`config.mk`:
```
export PLATFORM = asap7
export DESIGN_NAME = pipelined_addsub
export DESIGN_NICKNAME = d
export VERILOG_FILES = /design/src/rtl/pipelined_addsub.sv
export SDC_FILE = /design/constraint.sdc
export NUM_CORES = 1
export LEC_CHECK = 0
export ABC_AREA = 0
export ABC_CLOCK_PERIOD_IN_PS = 800
export BUFFER_PORTS_ARGS = -buffer_cell BUFx2_ASAP7_75t_R
export CAP_MARGIN = 10
export CORE_UTILIZATION = 60
export CORNER = TC
export DETAILED_ROUTE_END_ITERATION = 6
export GPL_TIMING_DRIVEN = 0
export PLACE_DENSITY = 0.82
export SYNTH_ARGS = -nofsm -noshare
export SYNTH_HDL_FRONTEND = slang
export SYNTH_SLANG_ARGS = --single-unit
```
`constraint.sdc`:
```
# times in ps, capacitances in fF
create_clock -name clk -period 800 [get_ports clk]
set_clock_uncertainty 20 [all_clocks]
set_input_delay 40 -clock clk [delete_from_list [all_inputs] [get_ports clk]]
set_output_delay 40 -clock clk [all_outputs]
set_load 1 [all_outputs]
```
`src/rtl/pipelined_addsub.sv`:
```
// pipelined_addsub: segmented-carry add/subtract with valid/ready on both sides.
// Each stage resolves SEG result bits; flags and saturation are formed in the output register.
module pipelined_addsub #(
    parameter int WIDTH  = 32,
    parameter int STAGES = 4
) (
    input  logic             clk,
    input  logic             rst,
    input  logic             in_valid,
    output logic             in_ready,
    input  logic [WIDTH-1:0] a,
    input  logic [WIDTH-1:0] b,
    input  logic             carry_in,
    input  logic             sub,
    input  logic             signed_op,
    input  logic             sat,
    output logic             out_valid,
    input  logic             out_ready,
    output logic [WIDTH-1:0] sum,
    output logic             carry_out,
    output logic             overflow,
    output logic             zero,
    output logic             negative
);
    localparam int SEG  = WIDTH / STAGES;
    localparam int M    = WIDTH - 1;
    localparam int LAST = STAGES - 1;

    logic [STAGES-1:0] v, v_s, c_q, c_s, c_n;
    logic [STAGES:0]   adv;
    logic [WIDTH-1:0]  a_q [STAGES];
    logic [WIDTH-1:0]  b_q [STAGES];
    logic [WIDTH-1:0]  x_q [STAGES];
    logic [WIDTH-1:0]  a_s [STAGES];
    logic [WIDTH-1:0]  b_s [STAGES];
    logic [WIDTH-1:0]  x_s [STAGES];
    logic [WIDTH-1:0]  x_n [STAGES];
    logic [SEG:0]      seg [STAGES];
    logic [2:0]        ctl_q [STAGES];
    logic [2:0]        ctl_s [STAGES];

    always_comb begin
        adv[STAGES] = !out_valid || out_ready;
        for (int i = LAST; i >= 0; i--) adv[i] = !v[i] || adv[i+1];
    end
    assign in_ready = adv[0];

    // b is pre-inverted for subtract, so a borrow chain is just an add chain
    always_comb begin
        v_s      = '0;
        c_s      = '0;
        c_n      = '0;
        a_s[0]   = a;
        b_s[0]   = sub ? ~b : b;
        x_s[0]   = '0;
        c_s[0]   = sub ^ carry_in;
        ctl_s[0] = {sub, signed_op, sat};
        v_s[0]   = in_valid;
        for (int i = 1; i < STAGES; i++) begin
            a_s[i]   = a_q[i-1];
            b_s[i]   = b_q[i-1];
            x_s[i]   = x_q[i-1];
            c_s[i]   = c_q[i-1];
            ctl_s[i] = ctl_q[i-1];
            v_s[i]   = v[i-1];
        end
        for (int i = 0; i < STAGES; i++) begin
            seg[i] = {1'b0, a_s[i][i*SEG +: SEG]} + {1'b0, b_s[i][i*SEG +: SEG]} + (SEG+1)'(c_s[i]);
            x_n[i] = x_s[i];
            x_n[i][i*SEG +: SEG] = seg[i][SEG-1:0];
            c_n[i] = seg[i][SEG];
        end
    end

    always_ff @(posedge clk or posedge rst) begin
        if (rst) begin
            v   <= '0;
            c_q <= '0;
            for (int i = 0; i < STAGES; i++) begin
                a_q[i]   <= '0;
                b_q[i]   <= '0;
                x_q[i]   <= '0;
                ctl_q[i] <= '0;
            end
        end else begin
            for (int i = 0; i < STAGES; i++) begin
                if (adv[i]) begin
                    v[i]     <= v_s[i];
                    a_q[i]   <= a_s[i];
                    b_q[i]   <= b_s[i];
                    x_q[i]   <= x_n[i];
                    c_q[i]   <= c_n[i];
                    ctl_q[i] <= ctl_s[i];
                end
            end
        end
    end

    logic             sub_l, so_l, sat_l, co_n, sov, ov_n;
    logic [WIDTH-1:0] a_l, b_l, x_l, smin, sat_v, s_n;

    // with b already inverted, add and subtract share one signed-overflow test
    always_comb begin
        {sub_l, so_l, sat_l} = ctl_q[LAST];
        a_l   = a_q[LAST];
        b_l   = b_q[LAST];
        x_l   = x_q[LAST];
        co_n  = sub_l ^ c_q[LAST];
        sov   = (a_l[M] == b_l[M]) && (x_l[M] != a_l[M]);
        ov_n  = so_l ? sov : co_n;
        smin  = WIDTH'(1) << M;
        sat_v = so_l ? (a_l[M] ? smin : ~smin) : (sub_l ? '0 : '1);
        s_n   = (sat_l && ov_n) ? sat_v : x_l;
    end

    always_ff @(posedge clk or posedge rst) begin
        if (rst) begin
            out_valid <= 1'b0;
            sum       <= '0;
            carry_out <= 1'b0;
            overflow  <= 1'b0;
            zero      <= 1'b0;
            negative  <= 1'b0;
        end else if (adv[STAGES]) begin
            out_valid <= v[LAST];
            if (v[LAST]) begin
                sum       <= s_n;
                carry_out <= co_n;
                overflow  <= ov_n;
                zero      <= s_n == '0;
                negative  <= s_n[M];
            end
        end
    end
endmodule

```
==> flow_summary.yaml, run 1 <==
finish:
  n_antenna_cell: 0
  nFillCells: 1293
  multi_input_area_um2: 73.6
  area_delta_synth_final_pct: 26.5
  regArea_um2: 88.7
  nets: 1698
  drive_gt1_share_pct: 45.5
  fin_cells: 1759
  finalInstanceArea_um2: 215
route:
  drt_iter0_drc: 174
  drc: 0
  drt_pre_antenna_iters: 4
  wl_m2_mm: 1.11
  wl_mm: 3.40
  ant_nets: 0
  num_vias: 11500
  detail_route.wl_per_cell_um: 1.93
  routed-wl-m3_mm: 1.85
  vias_per_cell: 6.56
  m4_length_um: 341
setup_path:
  reg2reg_depth: 12
  r2r_start: "a_q[104]"
  crit_start: "sub"
  crit_fanout: 10
  crit_type: "in -> reg"
  setup.worst_path.end: "c_q[0]"
  r2r_setup_slack_ps: 390
  crit_required_ps: 857
  critPathLaunchType: "input port"
  critPathArrivalTime_ps: 565
  cp-end-kind: "register"
  timing.rr.end: "x_n[47]"
sta:
  worst_pin_slew_ps: 206
  period_share_pct: 63.5
  rsz0062_at_grt: "false"
  finalSetupTns_ps: 0
  period_needed_ps: 508
  fmax_mhz: 1970
  final_hold_viol_count: 0
  slew_headroom_pct: 35.7
  setup_viol_count_final: 0
  finalMaxSlewViolations: 0
placed_design:
  place_area_um2: 194
  dpl.hpwl_mm: 2.26
  dp.cells: 1511
  gp_congestion: 0.554
  port_buffers: 109
synth:
  yosysWarnings: 1
  ys_types: 37
  synth_top_area_cell: "DFFASRHQNx1"
  syn_area_per_cell_um2: 0.164
  yosys_register_bits: 234
  synth_top_area_share_pct: 52.1
  synth_seq_area_share_pct: 52.1
  yosysMostFrequentCell: "DFFASRHQNx1"
  synthArstFlopShare_pct: 100
  netlist_area_um2: 170
  synth_flop_cell: "DFFASRHQNx1"
  syn_inst: 1041
  yosys-top-cells-area: "DFFASRHQNx1, AOI21x1, AND2x2, XOR2x2, AO21x1"
  synth_common_cells: "DFFASRHQNx1, AND2x2, AOI21x1"
die:
  die_x_um: 18.8
  core_um2: 281
  rows: 62
  start_util_pct: 60.6
  ios: 110
  die_y_um: 18.8
  die_area_um2: 355
clocking:
  cts_setup_buffers: 0
  clock_sinks: 234
  cts_buffer_depth: 3
  clk_pin_slew_ps: 16
  clock_latency_ps: 99
  cts_max_level: 1
  cts_tree: "built"
  cts_made_buffers: 27
  cts-root-buf: "BUFx4"
global_route:
  grtUsageTotal_pct: 11.8
  overflow: 0
  grt_pass1_wl_mm: 5.57
  grt_max_degree: 56
  first_global_vias: 11100
power_and_ir_drop:
  power.density_nw_per_um2: 6460
  peakVddDrop_mv: 2.61
  p_leak_uw: 0.142
  total_power_uw: 1390
worst_hold_path:
  worstHoldStart: "a[4]"
  min_path_cells: 4
  hp-class: "in -> reg"
outcome:
  outcome: "finished clean"
run:
  cap_violations: 0
## layout make-up
cell class	instances	share of cell area, %
Tap cell	124	1.68
Clock buffer	46	3.22
Clock inverter	1	0.0338
Inverter	76	1.58
Multi-Input combinational cell	672	34.2
Sequential cell	234	41.2
Buffer	58	2.14
Tie cell	234	4.75
Timing Repair Buffer	314	11.2
## per-stage QoR
stage / worst slack, ps / utilization [%] / hold WS [ps]
after floorplan: 95.8 / - / 27.9
final: 292 / 76.6 / 6.06
after global routing: 289 / 76.6 / 1.59
after global placement: -71.2 / 68.3 / 37.1
after CTS: 308 / 76.6 / 0.684
after detailed placement: 240 / 68.9 / 38.4
## how the worst min path moves through the flow
| stage | end | slack (ps) |
|---|---|---|
| 6_report | x_n[68] | 6 |
| 5_1_grt | x_n[68] | 2 |
| 4_1_cts | x_n[68] | 0.7 |
| 3_5_place_dp | sum[20] | 38 |
| 3_3_place_gp | sum[20] | 37 |
| 2_1_floorplan | a_q[104] | 28 |
## layer usage
layer	part of all wire (%)	GRT usage, %	up-vias
M3	54	26.6	767
M6	0	0	0
M2	33	25.9	6356
M4	10	2.28	107
M7	0	0	-
M1	-	-	4301
M5	3.1	2.46	0
## worst max-delay path, cell delays in order
cell and delay, ps:
BUFx2 13, BUFx2 27, BUFx3 33, BUFx2 43, BUFx2 51, XNOR2x2 48
FAx1 48, FAx1 57, NAND2x1 26, MAJx2 32, AO21x1 25, AO21x1 20
OA211x2 29, AO221x1 30, BUFx2 19, AO21x1 18
## flip-flops by register name, indices dropped and copies added, names as in the netlist
| signal | cells |
|---|---|
| b_q | 48 |
| x_l | 32 |
| v | 4 |
| a_l | 1 |
| overflow | 1 |
| out_valid | 1 |
| x_n | 48 |
| b_l | 1 |
| c_q | 4 |
| carry_out | 1 |
| a_q | 48 |
| zero | 1 |
| sum | 32 |
| ctl_q | 12 |
## cell usage in the layout, fill, tap and decap left out, drive strengths merged
| master | count |
|---|---|
| OR2 | 10 |
| OAI21 | 26 |
| DFFASRHQN | 234 |
| XNOR2 | 29 |
| XOR2 | 50 |
| AND4 | 8 |
| OAI22 | 1 |
| MAJ | 34 |
| AOI22 | 2 |
| NOR2 | 63 |
| AOI211 | 4 |
| BUF | 418 |
| OA211 | 11 |
| AO21 | 75 |
| AO32 | 2 |
| OR4 | 2 |
| FA | 9 |
| OA222 | 2 |
| INV | 77 |
| TIEHI | 234 |
| AND5 | 1 |
| OA21 | 62 |
| AO221 | 1 |
| OR3 | 9 |
| AO31 | 1 |
| AOI21 | 108 |
| NAND2 | 37 |
| OA22 | 2 |
| AND3 | 3 |
| AND2 | 120 |
## cell families (layout without fill, tap and decap cells)
family                     after synthesis  after routing  synth area share (%)
and+or+nand+nor                        253            253                  13.2
AOI/OAI and AO/OA                      297            297                  18.9
xor gates and xnor gates                79             79                  7.45
buffers and inverters                  134            495                  4.68
DFF                                    234            234                  52.1
adders and majority gates               43             43                  3.70
other                                    1            234                0.0257
## power by group
part,internal [uW],switching [uW]
Clock,161,117
Sequential,494,101
Combinational,286,232
## what timing repair did
item	4_1_cts	5_1_grt
hold buffers	201	0
gates resized for setup	0	0
hold endpoints to repair	110	0
setup endpoints to repair	0	0
(Power assumes the default switching activity.)
==> run 2, diff against run 1 <==
- ABC_AREA: 0 -> 1
- ABC_CLOCK_PERIOD_IN_PS: 800 -> 430
- CORE_UTILIZATION: 60 -> 55
- PLACE_DENSITY: 0.82 -> 0.79
- clock period: 800 -> 430 ps (I/O delays scaled with it)
==> run 2 against run 1 <==
First-iteration DRC count up 75%. Clock power up 68%. Register-to-register slack worse by 350 ps. Largest power group is now combinational logic.
==> flow_summary.yaml, run 2 <==
setup_path:
  critPathLaunchType: "register"
  critPathBufInv: 7
  r2r_start: "a_l[31]"
  r2r_setup_slack_ps: 38
  critPathArrivalTime_ps: 372
  crit_fanout: 19
  crit_start: "out_valid"
  crit_path_max_incr_delay_ps: 62
  timing.rr.end: "zero"
  crit_type: "reg -> out"
  path_cells: "INVx3 -> NAND2x2 -> NOR2x2 -> INVx3 -> NOR2x2 -> INVx4 -> NOR2x2 -> INVx3 -> NOR2x2 -> INVx2 -> BUFx12f -> BUFx2"
  reg2reg_depth: 10
  cp-end-kind: "output pin"
  crit_required_ps: 389
  critPathMostFrequentCell: "NOR2x2"
  critical_path.top_delay_family: "buffers and inverters"
  crit_slowest_cell: "DFFASRHQNx1"
finish:
  layout_commonest_cell: "BUFx2"
  drive_gt1_share_pct: 34.9
  final_cell_mix: "BUFx2, DFFASRHQNx1, TIEHIx1"
  nets: 1911
  final_util_pct: 72.4
  regArea_um2: 88.7
  nFillCells: 1402
  finalInstanceArea_um2: 226
  n_antenna_cell: 0
  multi_input_area_um2: 74.6
  area_delta_synth_final_pct: 29.1
global_route:
  overflow: 0
  first_global_vias: 12100
  grt_max_degree: 78
  grtUsageTotal_pct: 12.1
  grt_pass1_wl_mm: 6.15
clocking:
  clock_latency_ps: 99
  clock_sinks: 234
  cts_max_level: 1
  cts_made_buffers: 27
  cts_tree: "built"
  cts-root-buf: "BUFx4"
  cts_buffer_depth: 3
  clk_pin_slew_ps: 16
route:
  ant_nets: 0
  num_vias: 12800
  drt_pre_antenna_iters: 4
  drc: 0
  wl_mm: 3.85
  drt_iter0_drc: 304
  detail_route.wl_per_cell_um: 1.95
  vias_per_cell: 6.49
sta:
  slew_headroom_pct: 60.9
  finalMaxSlewViolations: 0
  setup_viol_count_final: 0
  fmax_mhz: 2420
  worst_pin_slew_ps: 125
  period_share_pct: 96.2
  final_hold_viol_count: 0
  period_needed_ps: 414
synth:
  synth_flop_cell: "DFFASRHQNx1"
  synth_top_area_cell: "DFFASRHQNx1"
  synthArstFlopShare_pct: 100
  yosys-top-cells-area: "DFFASRHQNx1, AO21x1, NOR2x1, XOR2x2, OAI21x1"
  syn_inst: 1164
  synth_common_cells: "DFFASRHQNx1, AO21x1, NOR2x1"
  netlist_area_um2: 175
  yosys_register_bits: 234
  synth_top_area_share_pct: 50.8
  ys_types: 33
  syn_area_per_cell_um2: 0.150
  synth_seq_area_share_pct: 50.8
  yosysMostFrequentCell: "DFFASRHQNx1"
  yosysWarnings: 1
power_and_ir_drop:
  p_int_uw: 1670
  total_power_uw: 2630
  p_leak_uw: 0.145
  switching_share_pct: 36.4
  p_seq_share_pct: 40.8
  power.density_nw_per_um2: 11700
  peakVddDrop_mv: 3.86
  pwr-share-clk_pct: 17.8
  comb_power_share_pct: 41.4
  power_switching_uw: 958
placed_design:
  gp_congestion: 0.556
  place_area_um2: 198
  dpl.hpwl_mm: 2.45
  port_buffers: 108
worst_hold_path:
  worstHoldStart: "a[11]"
  hold_end: "a_q[107]"
  min_path_cells: 7
  hp-class: "in -> reg"
die:
  die_y_um: 19.8
  start_util_pct: 56.1
  ios: 110
  die_x_um: 19.8
  core_um2: 312
  rows: 65
  die_area_um2: 393
outcome:
  outcome: "finished clean"
run:
  cap_violations: 0
-- run 2: layout make-up --
type,instances,share of cell area [%]
plain buffers,61,2.18
clock buffers,40,2.64
inverters,149,2.99
multi-input cells,718,33.1
flip-flops and latches,234,39.3
well taps,130,1.68
tie cells,234,4.54
repair buffers,405,13.6
-- run 2: logic make-up after synthesis --
kind of cell | share of synthesized area (%)
DFF | 50.8
other | 0.0250
and+or+nand+nor | 16.0
adders and majority gates | 1.13
xor gates and xnor gates | 5.60
AOI/OAI and AO/OA | 20.0
buffers and inverters | 6.57
-- run 2: worst min-delay path: stages --
cell and delay, ps:
BUFx2 15, BUFx2 17, BUFx2 17, BUFx2 17
BUFx2 17, AO21x1 19, BUFx2 17
-- run 2: worst max path at each step --
stage	endpoint	slack (ps)	cells past startpoint
after floorplan	c_q[0]	35	11
after global placement	a_q[108]	-26	2
after detailed placement	x_n[69]	5	12
after CTS	in_ready	3	12
after global routing	in_ready	-2	12
final	in_ready	16	12
-- run 2: power by group through the flow --
stage,clock network (uW),registers (uW),logic (uW)
after detailed placement,0,1080,1000
after floorplan,0,1050,847
after global routing,489,1080,1140
after CTS,467,1070,1070
final,468,1070,1090
after global placement,0,1080,982
-- run 2: routing by layer --
layer	global-route usage [%]	vias up	share of wire (%)	wire [um]
M1	-	4811	-	-
M2	25.6	7044	32	1220
M3	27.9	871	55	2120
M4	2.27	74	10	393
M5	2.44	0	2.7	104
M6	0	0	0	0
M7	0	-	0	0
-- run 2: what timing repair did --
item                                    4_1_cts  5_1_grt
pin swaps                                     0        1
setup buffers                                 2        3
endpoints found under the setup margin        1        1
hold endpoints to repair                    236        0
resized for setup                             2        3
hold buffers                                289        0
-- run 2: stage by stage --
stage	hold WS (ps)	setup slack [ps]	setup TNS (ps)	std cells
2_1_floorplan	9.40	34.7	0	1397
3_3_place_gp	26.1	-25.6	-3825	1635
3_5_place_dp	16.1	5.35	0	1638
4_1_cts	2.12	3.37	0	1968
5_1_grt	1.73	-2.13	-2.13	1971
6_report	8.01	16.3	0	1971
